[src/rtl/hdma_pkg.sv]
// Shared types and constants for the HDMA block-transfer engine.
package hdma_pkg;

    typedef enum logic [2:0] {
        ST_IDLE,
        ST_ALIGN,
        ST_MOVE,
        ST_BLK_DONE,
        ST_HB_WAIT
    } state_t;

    typedef enum logic [1:0] {
        PH_RD_ADDR,
        PH_RD_DATA,
        PH_WR_DATA,
        PH_WR_WAIT
    } phase_t;

    localparam logic [2:0] SEL_SRC_HI = 3'd0;
    localparam logic [2:0] SEL_SRC_LO = 3'd1;
    localparam logic [2:0] SEL_DST_HI = 3'd2;
    localparam logic [2:0] SEL_DST_LO = 3'd3;
    localparam logic [2:0] SEL_CTRL   = 3'd4;

    localparam logic [1:0] CT_ALIGN = 2'b11;

    function automatic logic [7:0] status_byte(input logic active, input logic [6:0] rem);
        return {~active, rem};
    endfunction

endpackage

[src/rtl/hdma_mover.sv]
// Four-phase byte mover: copies one block from the source counter to the
// windowed destination counter, one byte every four clocks.
module hdma_mover #(
    parameter int          BLOCK_BYTES = 16,
    parameter logic [15:0] DST_BASE    = 16'h8000,
    parameter int          DST_WIN_W   = 13
) (
    input  logic        clk,
    input  logic        rst,
    input  logic        start,
    input  logic        src_ld,
    input  logic        dst_ld,
    input  logic [15:0] src_in,
    input  logic [15:0] dst_in,
    output logic        block_done,
    output logic        dma_rd,
    output logic        dma_wr,
    output logic [15:0] dma_a,
    input  logic [7:0]  dma_din,
    output logic [7:0]  dma_dout
);
    import hdma_pkg::*;

    localparam int          OFS_W    = $clog2(BLOCK_BYTES);
    localparam logic [15:0] OFS_MASK = 16'(BLOCK_BYTES - 1);
    localparam logic [15:0] WIN_MASK = 16'((1 << DST_WIN_W) - 1);

    phase_t           phase_reg;
    logic             running_reg;
    logic [OFS_W-1:0] byte_cnt_reg;
    logic [15:0]      src_cnt_reg;
    logic [15:0]      dst_cnt_reg;
    logic [7:0]       dout_reg;
    logic [15:0]      dst_step;
    logic             last_byte;

    assign last_byte  = &byte_cnt_reg;
    // Destination increments stay inside the window; the base bits never change.
    assign dst_step   = DST_BASE | ((dst_cnt_reg + 16'd1) & WIN_MASK);
    assign block_done = running_reg && (phase_reg == PH_WR_WAIT) && last_byte;

    assign dma_rd   = running_reg && ((phase_reg == PH_RD_ADDR) || (phase_reg == PH_RD_DATA));
    assign dma_wr   = running_reg && (phase_reg == PH_WR_DATA);
    assign dma_dout = dout_reg;

    always_comb begin
        dma_a = 16'h0000;
        if (running_reg) begin
            dma_a = ((phase_reg == PH_RD_ADDR) || (phase_reg == PH_RD_DATA)) ? src_cnt_reg
                                                                              : dst_cnt_reg;
        end
    end

    always_ff @(posedge clk or negedge rst) begin
        if (!rst) begin
            phase_reg    <= PH_RD_ADDR;
            running_reg  <= 1'b0;
            byte_cnt_reg <= '0;
            src_cnt_reg  <= 16'h0000;
            dst_cnt_reg  <= 16'h0000;
            dout_reg     <= 8'h00;
        end else begin
            if (src_ld) begin
                src_cnt_reg <= src_in & ~OFS_MASK;
            end
            if (dst_ld) begin
                dst_cnt_reg <= DST_BASE | (dst_in & WIN_MASK & ~OFS_MASK);
            end
            if (start) begin
                running_reg  <= 1'b1;
                phase_reg    <= PH_RD_ADDR;
                byte_cnt_reg <= '0;
            end else if (running_reg) begin
                case (phase_reg)
                    PH_RD_ADDR: phase_reg <= PH_RD_DATA;
                    PH_RD_DATA: begin
                        phase_reg <= PH_WR_DATA;
                        dout_reg  <= dma_din;
                    end
                    PH_WR_DATA: phase_reg <= PH_WR_WAIT;
                    default: begin
                        src_cnt_reg  <= src_cnt_reg + 16'd1;
                        dst_cnt_reg  <= dst_step;
                        byte_cnt_reg <= byte_cnt_reg + 1'b1;
                        phase_reg    <= PH_RD_ADDR;
                        if (last_byte) begin
                            running_reg <= 1'b0;
                        end
                    end
                endcase
            end
        end
    end

endmodule

[src/rtl/hdma.sv]
// HDMA engine top: register file, general/HBlank sequencing, cancel/restart
// handling and HBlank edge capture around the byte mover.
module hdma #(
    parameter int          BLOCK_BYTES = 16,
    parameter int          LEN_W       = 7,
    parameter logic [15:0] DST_BASE    = 16'h8000,
    parameter int          DST_WIN_W   = 13
) (
    input  logic        clk,
    input  logic        rst,
    input  logic [1:0]  ct,
    input  logic        hblank,
    input  logic        lcd_en,
    input  logic [2:0]  mmio_sel,
    input  logic        mmio_wr,
    input  logic [7:0]  mmio_din,
    output logic [7:0]  mmio_dout,
    output logic        dma_rd,
    output logic        dma_wr,
    output logic [15:0] dma_a,
    input  logic [7:0]  dma_din,
    output logic [7:0]  dma_dout,
    output logic        dma_occupy_bus,
    output logic        busy
);
    import hdma_pkg::*;

    state_t           state_reg, state_next;
    logic [15:0]      src_sh_reg, dst_sh_reg;
    logic             mode_reg, mode_next;
    logic [LEN_W-1:0] rem_reg, rem_next;
    logic [LEN_W-1:0] restart_len_reg, restart_len_next;
    logic             cancel_reg, cancel_next;
    logic             restart_reg, restart_next;
    logic             hb_prev_reg;
    logic             hb_pend_reg, hb_pend_next;

    logic             ctrl_wr, ctrl_hb, hb_rise;
    logic [LEN_W-1:0] ctrl_len, rem_dec, reload_len;
    logic             start, load, reload, block_done;

    assign ctrl_wr  = mmio_wr && (mmio_sel == SEL_CTRL);
    assign ctrl_hb  = mmio_din[7];
    assign ctrl_len = mmio_din[LEN_W-1:0];
    assign hb_rise  = hblank && !hb_prev_reg;
    // A block that ends on remaining==0 completes the transfer: back to all-ones.
    assign rem_dec  = (rem_reg == '0) ? '1 : rem_reg - LEN_W'(1);

    assign busy           = (state_reg != ST_IDLE);
    assign dma_occupy_bus = (state_reg == ST_ALIGN) || (state_reg == ST_MOVE) ||
                            (state_reg == ST_BLK_DONE);
    assign mmio_dout      = (mmio_sel == SEL_CTRL) ? status_byte(busy, 7'(rem_reg)) : 8'hFF;

    always_comb begin
        state_next       = state_reg;
        mode_next        = mode_reg;
        rem_next         = rem_reg;
        restart_len_next = restart_len_reg;
        cancel_next      = cancel_reg;
        restart_next     = restart_reg;
        hb_pend_next     = hb_pend_reg;
        start            = 1'b0;
        load             = 1'b0;
        reload           = 1'b0;
        reload_len       = ctrl_len;

        if (hb_rise && mode_reg && ((state_reg == ST_ALIGN) || (state_reg == ST_MOVE))) begin
            hb_pend_next = 1'b1;
        end

        // A CTRL write during an HBlank block is deferred to the block boundary.
        if (ctrl_wr && mode_reg && ((state_reg == ST_ALIGN) || (state_reg == ST_MOVE))) begin
            restart_next     = ctrl_hb;
            cancel_next      = !ctrl_hb;
            restart_len_next = ctrl_len;
        end

        case (state_reg)
            ST_IDLE: begin
                if (ctrl_wr) begin
                    mode_next    = ctrl_hb;
                    rem_next     = ctrl_len;
                    load         = 1'b1;
                    hb_pend_next = 1'b0;
                    state_next   = (ctrl_hb && lcd_en) ? ST_HB_WAIT : ST_ALIGN;
                end
            end
            ST_ALIGN: begin
                if (ct == CT_ALIGN) begin
                    start      = 1'b1;
                    state_next = ST_MOVE;
                end
            end
            ST_MOVE: begin
                if (block_done) begin
                    state_next = ST_BLK_DONE;
                end
            end
            ST_BLK_DONE: begin
                if (ctrl_wr && mode_reg) begin
                    if (ctrl_hb) begin
                        reload = 1'b1;
                    end else begin
                        rem_next   = rem_dec;
                        state_next = ST_IDLE;
                    end
                end else if (restart_reg) begin
                    reload     = 1'b1;
                    reload_len = restart_len_reg;
                end else if (rem_reg == '0) begin
                    rem_next   = '1;
                    state_next = ST_IDLE;
                end else if (cancel_reg) begin
                    rem_next   = rem_dec;
                    state_next = ST_IDLE;
                end else begin
                    rem_next = rem_dec;
                    if (!mode_reg || hb_pend_reg || hb_rise || !lcd_en) begin
                        state_next = ST_ALIGN;
                    end else begin
                        state_next = ST_HB_WAIT;
                    end
                    hb_pend_next = 1'b0;
                end
            end
            ST_HB_WAIT: begin
                if (ctrl_wr) begin
                    if (ctrl_hb) begin
                        reload = 1'b1;
                    end else begin
                        state_next = ST_IDLE;
                    end
                end else if (hb_rise || !lcd_en) begin
                    state_next = ST_ALIGN;
                end
            end
            default: state_next = ST_IDLE;
        endcase

        if (reload) begin
            rem_next     = reload_len;
            load         = 1'b1;
            hb_pend_next = 1'b0;
            cancel_next  = 1'b0;
            restart_next = 1'b0;
            state_next   = lcd_en ? ST_HB_WAIT : ST_ALIGN;
        end

        if (state_next == ST_IDLE) begin
            cancel_next  = 1'b0;
            restart_next = 1'b0;
            hb_pend_next = 1'b0;
        end
    end

    always_ff @(posedge clk or negedge rst) begin
        if (!rst) begin
            state_reg       <= ST_IDLE;
            src_sh_reg      <= 16'h0000;
            dst_sh_reg      <= 16'h0000;
            mode_reg        <= 1'b0;
            rem_reg         <= '1;
            restart_len_reg <= '0;
            cancel_reg      <= 1'b0;
            restart_reg     <= 1'b0;
            hb_prev_reg     <= 1'b0;
            hb_pend_reg     <= 1'b0;
        end else begin
            state_reg       <= state_next;
            mode_reg        <= mode_next;
            rem_reg         <= rem_next;
            restart_len_reg <= restart_len_next;
            cancel_reg      <= cancel_next;
            restart_reg     <= restart_next;
            hb_prev_reg     <= hblank;
            hb_pend_reg     <= hb_pend_next;
            // Shadow address registers; the mover only sees them on a CTRL load.
            if (mmio_wr) begin
                case (mmio_sel)
                    SEL_SRC_HI: src_sh_reg[15:8] <= mmio_din;
                    SEL_SRC_LO: src_sh_reg[7:0]  <= mmio_din;
                    SEL_DST_HI: dst_sh_reg[15:8] <= mmio_din;
                    SEL_DST_LO: dst_sh_reg[7:0]  <= mmio_din;
                    default: ;
                endcase
            end
        end
    end

    hdma_mover #(
        .BLOCK_BYTES(BLOCK_BYTES),
        .DST_BASE   (DST_BASE),
        .DST_WIN_W  (DST_WIN_W)
    ) u_mover (
        .clk       (clk),
        .rst       (rst),
        .start     (start),
        .src_ld    (load),
        .dst_ld    (load),
        .src_in    (src_sh_reg),
        .dst_in    (dst_sh_reg),
        .block_done(block_done),
        .dma_rd    (dma_rd),
        .dma_wr    (dma_wr),
        .dma_a     (dma_a),
        .dma_din   (dma_din),
        .dma_dout  (dma_dout)
    );

endmodule
[config.mk]
export PLATFORM = ihp-sg13g2
export DESIGN_NAME = hdma
export DESIGN_NICKNAME = d
export VERILOG_FILES = /design/src/rtl/hdma_pkg.sv /design/src/rtl/hdma_mover.sv /design/src/rtl/hdma.sv
export SDC_FILE = /design/constraint.sdc
export NUM_CORES = 1
export LEC_CHECK = 0
export BUFFER_PORTS_ARGS = -buffer_cell sg13g2_buf_4
export CORE_UTILIZATION = 50
export DETAILED_ROUTE_END_ITERATION = 7
export PLACE_DENSITY = 0.83
export SYNTH_ARGS = -nofsm -noshare
export SYNTH_HDL_FRONTEND = slang
export SYNTH_SLANG_ARGS = --single-unit
[constraint.sdc]
create_clock -name clk -period 1.2 [get_ports clk]
set_input_delay 0.12 -clock clk [delete_from_list [all_inputs] [get_ports clk]]
set_output_delay 0.12 -clock clk [all_outputs]
set_load 0.01 [all_outputs]
==> summary.txt, run 1 <==
Outcome
  – Status: complete, but fails checks
  – Violated checks: max-fanout violations, negative setup slack

CTS
  – Max clock buf depth: 2
  – Root Buffer: buf_4
  – CTS buffer count: 17
  – Clk slew on worst S/H paths: 40 ps
  – CTS tree: built
  – H-tree Lvls: 4
  – Sink Count: 90
  – Clk Latency, worst-skew pair: 340 ps

Place
  – Placer congestion estimate: 0.519
  – Hpwl dp: 14,600 µm
  – Inst Count DP: 716
  – Buffers on Ports: 61
  – Placed cell area: 10,800 µm²
  – Post-place setup slack: -149 ps

Setup path
  – Critical path class: reg2reg
  – Startpoint Class: flop
  – Setup slack, reg-to-reg: -110 ps
  – Max FO, Critical Path: 5
  – Worst endpoint data arrival time: 1520 ps
  – Worst R2R Path Depth: 7
  – Worst R2R Start: mode_reg
  – Crit. End Element: flop
  – CP required: approximately 1400 ps
  – R2r endpoint: u_mover.dst_cnt_reg[4]

Cells and area
  – NumNets Final: 804
  – Total area of sequential cells: 4420 µm²
  – Final Non-Filler Cells: roughly 780
  – Fillers: 775
  – Antenna diodes: 0
  – Layout cell share with drive strength beyond 1: between 20 and 25%
  – Final non-filler cell area: 12,400 µm²
  – Area growth syn-to-layout: 33.6%
  – Multi-input gate area: 4330 µm²

Worst hold path
  – Hold Path End: mode_reg
  – Worst min path class: in2reg
  – Min-delay src: mmio_din[7]
  – Worst hold stages: 3

STA
  – Final hold violations: 0
  – RSZ-0062 raised after global routing: true
  – Max Clock Skew: 4.55 ps
  – Hold_ws: between 80 and 90 ps
  – Slew Limit Fails: 0
  – Final setup fails: 22
  – Fin crit period: 1310 ps
  – Max_slew headroom: 88.2%
  – Final setup margin: -111 ps
  – Max frequency: 763 MHz
  – Max-fanout violation count: 1
  – Period utilization: 109%
  – Worst Max-Slew Pin Slew: about 300 ps

Global routing
  – Vias in the first global route: just under 5,000
  – Global Route Usage Sum: under 10%
  – Initial antenna violation count: 0
  – Global-route wire length before repair: 30,900 µm
  – Congestion Overflow GR: 0
  – Largest net degree at the start of global routing: 17

Logic synthesis
  – Mapped Area: slightly above 9000 µm²
  – Cells taking the most area after synthesis: dfrbpq_1 (48%), mux2_1 (8.8%), o21ai_1 (5.3%)
  – Gate Count Post-Synth: 570
  – Post-Syn Nets: around 600
  – Top FF cell, synth: dfrbpq_1
  – Seq cells post-synth: 90
  – Avg Cell Area, Syn: roughly 16 µm²
  – Synth top area share: 47.6%
  – Post-synth top cells: dfrbpq_1 (90), nand2_1 (61), o21ai_1 (54)
  – Yosys warns: 1
  – Most numerous cell in the Yosys netlist: dfrbpq_1
  – Library cells used by synthesis: 33
  – Post-synthesis sequential area ratio: about 48%
  – Area leader, netlist: dfrbpq_1

Power and ir drop
  – VDD IR-drop max: 0.0161 V
  – PD cells: 951 nW/µm²
  – Static leakage: 0.464 µW

Detailed routing
  – DR vias/cell: 6.46
  – Detailed-route wire length: 20,800 µm
  – Drc violations: 0
  – WL Metal4: 1430 µm
  – DRT Pass-1 Iters: 4
  – DR vias: approximately 5,000
  – Wirelength per Cell: 26.6 µm
  – WL Metal2: about 11,000 µm
  – Detail Route Antenna Nets: 0
  – Metal3 wire len: about 8600 µm
  – 1st-iter DRT viols: 429

Die
  – Full die area: between 20,000 and 30,000 µm²
  – Rows: 35
  – # IOs: 62
  – Die X-Extent: 171 µm
  – TAP cells: 0
  – DIE HEIGHT: around 170 µm
  – Core area: 18,000 µm²
  – Initial core utilization: 51.6%

Job
  – Max cap viols: 0
==> cell usage in the layout, fill, tap and decap left out, types with 3 or more instances in the layout <==
cell type      count
nand3_1           24
xnor2_1            6
xor2_1             6
a22oi_1           10
nor3_2             5
nand2b_1          10
buf_1            101
dfrbpq_1          84
nand2_1           55
nor2_1            25
and3_1             5
nand3b_1           6
and3_2             3
nor3_1            14
buf_4             65
nand2_2            7
a221oi_1          11
a21o_1             7
inv_1             35
o21ai_1           54
nand4_1           19
buf_2             20
a21oi_1           18
and2_1            29
mux2_1            45
buf_16             4
or2_1              8
dlygate4sd3_1     18
dfrbpq_2           6
buf_8             47
and4_1             5
nor2b_1            5
nor2b_2            5
nor2_2             7
==> critical path, stage by stage, from the launching register on <==
cell      delay, ps
dfrbpq_2        210
nand3_1         170
a221oi_1        230
nor3_2           90
buf_8           100
buf_8            80
a221oi_1        200
o21ai_1         100
==> what timing repair did <==
item	4_1_cts	5_1_grt
setup endpoints to repair	71	76
pin swaps	6	48
hold buffers	17	1
setup buffers	10	18
gates resized for setup	37	72
gates cloned	0	0
endpoints found under the hold margin	34	3
==> stage by stage <==
step,utilization (%),power (µW),setup TNS [ps]
after floorplan,-,7580,-48.0
after global placement,60.2,8930,-2190
after detailed placement,60.2,9080,-4230
after CTS,65.5,11200,-444
after global routing,68.9,12300,-3280
final,68.9,11800,-575
==> routing by layer <==
metal   vias to the layer above  GRT usage [%]  share of wire [%]
Metal4                        6          0.217                6.9
Metal1                     2471              -                  -
Metal5                        -              0              0.072
Metal3                      299           14.0                 41
Metal2                     2276           23.2                 52
==> kinds of logic (layout without fill, tap and decap cells) <==
| kind of cell | count (synthesis) | count (layout) | share of synthesized area (%) |
|---|---|---|---|
| DFF | 90 | 90 | 47.6 |
| buffers and inverters | 78 | 290 | 6.73 |
| muxes | 45 | 45 | 8.81 |
| and+or+nand+nor | 243 | 243 | 23.9 |
| AOI/OAI and AO/OA | 102 | 102 | 11.1 |
| xor gates and xnor gates | 12 | 12 | 1.88 |
==> final cells by class <==
cell class / instances / share of cell area (%)
Sequential cell: 90 / 35.7
Clock buffer: 17 / 3.17
Timing Repair Buffer: 238 / 24.6
Multi-Input combinational cell: 402 / 35.0
Inverter: 29 / 1.28
Clock inverter: 6 / 0.264
==> report_power, final <==
part           total, µW  internal [µW]  switching, µW
Combinational       4330           2470           1860
Clock               1810           1020            784
Sequential          5640           5220            416
==> worst max-delay path by stage <==
stage,slack [ps],to,start
2_1_floorplan,-50,rem_reg[0],state_reg[0]
3_5_place_dp,-150,u_mover.src_cnt_reg[12],state_reg[0]
4_1_cts,-60,rem_reg[0],state_reg[0]
6_report,-110,u_mover.dst_cnt_reg[4],mode_reg
5_1_grt,-210,u_mover.dst_cnt_reg[4],mode_reg
3_3_place_gp,-90,u_mover.dst_cnt_reg[13],mmio_sel[2]
Note: power is estimated with default switching activity, not from simulation.
==> inputs of run 2 (changes only) <==
--- a/config.mk
+++ b/config.mk
@@ -6,9 +6,12 @@
 export NUM_CORES = 1
 export LEC_CHECK = 0
 export BUFFER_PORTS_ARGS = -buffer_cell sg13g2_buf_4
-export CORE_UTILIZATION = 50
+export CELL_PAD_IN_SITES_DETAIL_PLACEMENT = 1
+export CELL_PAD_IN_SITES_GLOBAL_PLACEMENT = 2
+export CORE_UTILIZATION = 36
 export DETAILED_ROUTE_END_ITERATION = 7
-export PLACE_DENSITY = 0.83
+export HOLD_SLACK_MARGIN = 0.05
+export PLACE_DENSITY = 0.88
 export SYNTH_ARGS = -nofsm -noshare
 export SYNTH_HDL_FRONTEND = slang
 export SYNTH_SLANG_ARGS = --single-unit
==> run 2 against run 1 <==
Against the previous run: the run still ends with max-fanout violations, negative setup slack unresolved; register-to-register slack improved by 30 ps; via count decreased by 1.5%; clock-buffer cell count unchanged; design area increased by 2.3%; worst setup slack improved by 30 ps; first-iteration DRC count decreased by 24%; sequential share of layout area decreased by 0.81 points; power increased by 8.0%; final cell count increased by 2.0%; highest routed layer is now Metal4.
==> summary.txt, run 2 (same netlist as run 1, synthesis figures left out) <==
Outcome
  – Status: complete, but fails checks
  – Violated checks: max-fanout violations, negative setup slack

CTS
  – Clk slew on worst S/H paths: 30 ps (about the same)
  – CTS buffer count: 17 (unchanged)
  – CTS tree: built
  – Max clock buf depth: 2 (unchanged)
  – H-tree Lvls: 4 (unchanged)
  – Clk Latency, worst-skew pair: 300 ps (-40 ps)
  – Root Buffer: buf_8
  – Sink Count: 90 (unchanged)

STA
  – Final hold violations: 0 (unchanged)
  – Fin crit period: 1280 ps (-29.5 ps)
  – Period utilization: 107% (-2.5 points)
  – Slew Limit Fails: 0 (unchanged)
  – Final setup margin: -81.2 ps (+29.5 ps)
  – Final setup fails: 32 (+45%)
  – Max-fanout violation count: 1 (unchanged)
  – RSZ-0062 raised after global routing: true
  – Max frequency: 781 MHz (+2.3%)
  – Max Clock Skew: 7.69 ps (+3.14 ps)
  – Hold_ws: 248 ps (+159 ps)
  – Worst Max-Slew Pin Slew: 243 ps (-53.7 ps)
  – Setup TNS: -1080 ps (-507 ps)
  – Max_slew headroom: 90.3% (+2.1 points)

Setup path
  – Startpoint Class: flop
  – Crit path buffers/inverters: 1 (-1)
  – CP required: 1370 ps (-40 ps)
  – CP dominant cell by count: o21ai_1
  – Crit. End Element: flop
  – Critical path class: reg2reg
  – Crit-path cells: nor2b_2 > and2_2 > nand3_1 > and4_2 > buf_8 > o21ai_1 > o21ai_1
  – Max FO, Critical Path: 8 (+3)
  – Worst endpoint data arrival time: 1450 ps (-70 ps)
  – Critical-path top delay cell: dfrbpq_2
  – Top Family by Delay on Critical Path: simple AND/OR/NAND/NOR gates
  – Critical Path Max Stage Delay: 210 ps (-20 ps)

Die
  – TAP cells: 0 (unchanged)
  – Initial core utilization: 36.5% (-15 points)
  – Full die area: 38,200 µm² (+30%)
  – DIE HEIGHT: 195 µm (+14%)
  – Die X-Extent: 195 µm (+14%)
  – Rows: 42 (+20%)
  – Core area: 25,400 µm² (+41%)
  – # IOs: 62 (unchanged)

Worst hold path
  – Worst min path class: in2reg

Detailed routing
  – DR vias: 4,977 (-1.5%)
  – Detail Route Antenna Nets: 0 (unchanged)
  – Wirelength per Cell: 28.7 µm (+7.9%)
  – DRT Pass-1 Iters: 4 (unchanged)
  – 1st-iter DRT viols: 326 (-24%)
  – DR vias/cell: 6.24 (-3.5%)
  – Detailed-route wire length: 22,900 µm (+10%)
  – Drc violations: 0 (unchanged)

Cells and area
  – NumNets Final: 820 (+2.0%)
  – Area growth syn-to-layout: 36.7%
  – Layout cell share with drive strength beyond 1: 22.3% (-0.20 points)
  – Most frequent cells in the layout: buf_1 (119), dfrbpq_1 (84), buf_4 (66)
  – Final non-filler cell area: 12,700 µm² (+2.3%)
  – Antenna diodes: 0 (unchanged)
  – Most common cell after layout, fill and taps aside: buf_1

Global routing
  – Initial antenna violation count: 0 (unchanged)
  – Congestion Overflow GR: 0 (unchanged)
  – Global Route Usage Sum: 7.95% (-1.2 points)
  – Vias in the first global route: 5,236 (+7.8%)
  – Largest net degree at the start of global routing: 17 (unchanged)
  – Global-route wire length before repair: 35,600 µm (+15%)

Power and ir drop
  – Static leakage: 0.809 µW (+74%)
  – VDD IR-drop max: 0.00858 V (-47%)
  – PD cells: 1000 nW/µm² (+5.6%)

Job
  – Max cap viols: 0 (unchanged)

Place
  – Buffers on Ports: 61 (unchanged)
  – Placed cell area: 10,900 µm² (+0.87%)
  – Hpwl dp: 17,100 µm (+17%)
  – Placer congestion estimate: 0.500 (-3.6%)
  – Post-place setup slack: -158 ps (-8.87 ps)
[run 2: changes by cell type in the layout (fill, tap and decap cells not counted), moves of 3 or more]
cell,before,now
buf_2,20,26
buf_1,101,119
nor3_2,5,9
nor3_1,14,10
buf_16,4,16
a21oi_2,2,5
a21oi_1,18,15
buf_8,47,26
[run 2: final cells by class]
type	instances	area [µm²]
clock inverter	6	32.7
clock buffer	17	749
fill	1728	12700
timing repair buffer	254	2940
multi-input combinational	402	4370
inverter	29	158
sequential	90	4420
[run 2: layer usage]
layer | part of all wire, % | wire length, µm | GRT usage (%)
Metal4 | 2.9 | 657 | 0.209
Metal2 | 56 | 12800 | 20.8
Metal5 | 0 | 0 | 0
Metal3 | 41 | 9450 | 11.9
[run 2: power by group]
part	total, µW	internal (µW)	switching, µW
logic	4180	2250	1920
registers	5590	5230	362
clock network	2950	2010	942
total	12700	9490	3230
[run 2: path summary, 6_finish.rpt]
path,start,end,slack [ps],cells past startpoint
setup / recovery,state_reg[0],u_mover.dst_cnt_reg[2],-80,7
hold / removal,mmio_din[7],src_sh_reg[15],250,4
setup reg to reg,state_reg[0],u_mover.dst_cnt_reg[2],-80,7
hold reg to reg,restart_len_reg[1],restart_len_reg[1],290,2
min in group asynchronous,rst,src_sh_reg[5],410,2
max in group asynchronous,rst,u_mover.src_cnt_reg[1],330,4
[run 2: tightest hold or removal path: stages]
cell and delay, ps:
buf_4 60, buf_1 100, buf_1 110, mux2_1 120
[run 2: repair_timing]
action | in CTS | in global routing
cloned | 0 | 0
pin swaps | 39 | 22
hold endpoints to repair | 34 | 0
setup buffers | 25 | 13
gates resized for setup | 57 | 29
hold buffers | 18 | 0
endpoints found under the setup margin | 68 | 70
[run 2: stage by stage]
step	utilization, %	std cells	total power (µW)
3_5_place_dp	43.0	723	9240
6_report	49.9	798	12700
4_1_cts	49.0	787	12600
5_1_grt	49.9	798	13400
2_1_floorplan	-	570	7580
3_3_place_gp	43.0	723	9060
==> inputs of run 3 (changes only) <==
--- a/config.mk
+++ b/config.mk
@@ -5,13 +5,13 @@
 export SDC_FILE = /design/constraint.sdc
 export NUM_CORES = 1
 export LEC_CHECK = 0
-export BUFFER_PORTS_ARGS = -buffer_cell sg13g2_buf_4
 export CELL_PAD_IN_SITES_DETAIL_PLACEMENT = 1
 export CELL_PAD_IN_SITES_GLOBAL_PLACEMENT = 2
-export CORE_UTILIZATION = 36
+export CORE_UTILIZATION = 38
 export DETAILED_ROUTE_END_ITERATION = 7
+export DONT_BUFFER_PORTS = 1
 export HOLD_SLACK_MARGIN = 0.05
-export PLACE_DENSITY = 0.88
+export PLACE_DENSITY = 0.87
 export SYNTH_ARGS = -nofsm -noshare
 export SYNTH_HDL_FRONTEND = slang
 export SYNTH_SLANG_ARGS = --single-unit
==> run 3 against run 2 <==
Against the previous run: the run still ends with max-fanout violations, negative setup slack unresolved; sequential power about the same; power decreased by 4.0%; die area decreased by 4.3%; largest power group unchanged.
==> summary.txt, run 3 (same netlist as run 1, synthesis figures left out) <==
Cells and area
  – Total area of sequential cells: 4420 µm² (about the same)
  – Fillers: 1,536 (-11%)
  – Final Non-Filler Cells: 707 (-11%)
  – Antenna diodes: 0 (unchanged)
  – NumNets Final: 729 (-11%)
  – Layout cell share with drive strength beyond 1: 16.3% (-6.0 points)
  – Multi-input gate area: 4360 µm² (-0.17%)
  – Most frequent cells in the layout: buf_1 (89), dfrbpq_1 (85), o21ai_1 (54)
  – Area growth syn-to-layout: 25.7%
  – Most common cell after layout, fill and taps aside: buf_1

STA
  – Period utilization: 110% (+2.8 points)
  – Max frequency: 761 MHz (-2.5%)
  – Final setup fails: 41 (+28%)
  – Max-fanout violation count: 4 (+3)
  – Slew Limit Fails: 0 (unchanged)
  – Final hold violations: 0 (unchanged)
  – Hold_ws: 62.9 ps (-185 ps)
  – Final setup margin: -114 ps (-33.1 ps)
  – Fin crit period: 1310 ps (+33.1 ps)
  – Max Clock Skew: 5.14 ps (-2.55 ps)
  – Worst Max-Slew Pin Slew: 632 ps (+389 ps)
  – Max_slew headroom: 74.8% (-16 points)
  – RSZ-0062 raised after global routing: true

Worst hold path
  – Worst min path class: in2async

Outcome
  – Status: complete, but fails checks
  – Violated checks: max-fanout violations, negative setup slack

Detailed routing
  – Wirelength per Cell: 30.9 µm (+7.8%)
  – Drc violations: 0 (unchanged)
  – Detailed-route wire length: 21,900 µm (-4.5%)
  – DR vias: 4,569 (-8.2%)
  – 1st-iter DRT viols: 317 (-2.8%)
  – DR vias/cell: 6.46 (+3.6%)
  – Detail Route Antenna Nets: 0 (unchanged)
  – DRT Pass-1 Iters: 4 (unchanged)

Place
  – Placer congestion estimate: 0.515 (+3.0%)
  – Inst Count DP: 630 (-13%)
  – Hpwl dp: 15,100 µm (-12%)
  – Buffers on Ports: 0 (-100%)

Setup path
  – Max FO, Critical Path: 5 (-3)
  – Worst endpoint data arrival time: 1500 ps (+50 ps)
  – Critical path class: reg2reg
  – CP required: 1390 ps (+20 ps)
  – Crit. End Element: flop
  – Startpoint Class: flop

CTS
  – Root Buffer: buf_8
  – Max clock buf depth: 2 (unchanged)
  – H-tree Lvls: 4 (unchanged)
  – Clk Latency, worst-skew pair: 300 ps (about the same)
  – Clk slew on worst S/H paths: 30 ps (about the same)
  – CTS tree: built
  – CTS buffer count: 17 (unchanged)
  – Sink Count: 90 (unchanged)

Power and ir drop
  – Static leakage: 0.764 µW (-5.6%)
  – VDD IR-drop max: 0.0145 V (+69%)
  – PD cells: 1050 nW/µm² (+4.4%)

Global routing
  – Global Route Usage Sum: 7.84% (-0.11 points)
  – Largest net degree at the start of global routing: 91 (+74)
  – Vias in the first global route: 4,758 (-9.1%)
  – Initial antenna violation count: 0 (unchanged)
  – Congestion Overflow GR: 0 (unchanged)
  – Global-route wire length before repair: 32,600 µm (-8.4%)

Die
  – # IOs: 62 (unchanged)
  – Die X-Extent: 191 µm (-2.2%)
  – Rows: 40 (-4.8%)
  – DIE HEIGHT: 191 µm (-2.2%)
  – TAP cells: 0 (unchanged)
  – Initial core utilization: 39.4% (+2.9 points)
  – Core area: 23,500 µm² (-7.3%)
  – Full die area: 36,500 µm² (-4.3%)

Job
  – Max cap viols: 0 (unchanged)
[run 3: routing by layer]
| metal | track usage, % | vias to the layer above | routed length (µm) |
|---|---|---|---|
| Metal5 | 0 | - | 0 |
| Metal4 | 0.0975 | 0 | 601 |
| Metal3 | 12.2 | 98 | 9540 |
| Metal2 | 19.9 | 2159 | 11700 |
| Metal1 | - | 2312 | - |
[run 3: worst paths after layout]
check,startpoint,to,slack (ps),depth (start not counted)
max in group asynchronous,rst,u_mover.src_cnt_reg[8],300,1
setup / recovery,state_reg[0],rem_reg[2],-110,9
hold / removal,rst,restart_len_reg[6],60,1
min in group clk,lcd_en,state_reg[2],70,3
hold reg to reg,u_mover.dst_cnt_reg[14],u_mover.dst_cnt_reg[14],290,1
setup reg to reg,state_reg[0],rem_reg[2],-110,9
[run 3: layout make-up]
class | count | area share [%]
Clock buffer | 17 | 6.43
Clock inverter | 6 | 0.280
Inverter | 29 | 1.35
Multi-Input combinational cell | 402 | 37.4
Sequential cell | 90 | 37.9
Timing Repair Buffer | 163 | 16.6
[run 3: through the flow]
stage	setup TNS [ps]	power (µW)	worst slack [ps]	cell area (µm²)	utilization, %
after floorplan	-48.0	7580	-48.0	9300	-
after global placement	-1640	8290	-107	9720	41.3
after detailed placement	-4420	8450	-171	9720	41.3
after CTS	-182	11800	-55.3	11000	47.0
after global routing	-5440	12800	-183	11700	49.6
final	-1730	12200	-114	11700	49.6
[run 3: what timing repair did]
action | 4_1_cts | 5_1_grt
gates resized for setup | 36 | 56
setup buffers | 12 | 23
hold endpoints to repair | 122 | 13
pin swaps | 10 | 41
endpoints found under the setup margin | 59 | 73
hold buffers | 18 | 4
[run 3: critical path, stage by stage (launching register included)]
cell	delay (ps)
dfrbpq_2	210
nor2b_2	130
and2_1	110
buf_2	90
and3_2	170
buf_1	100
buf_8	80
a22oi_1	60
o21ai_1	140
a21o_1	100
[run 3: power breakdown]
group	internal, µW	switching, µW	total (µW)
clock	2010	954	2970
combinational	1870	1760	3630
sequential	5230	390	5620
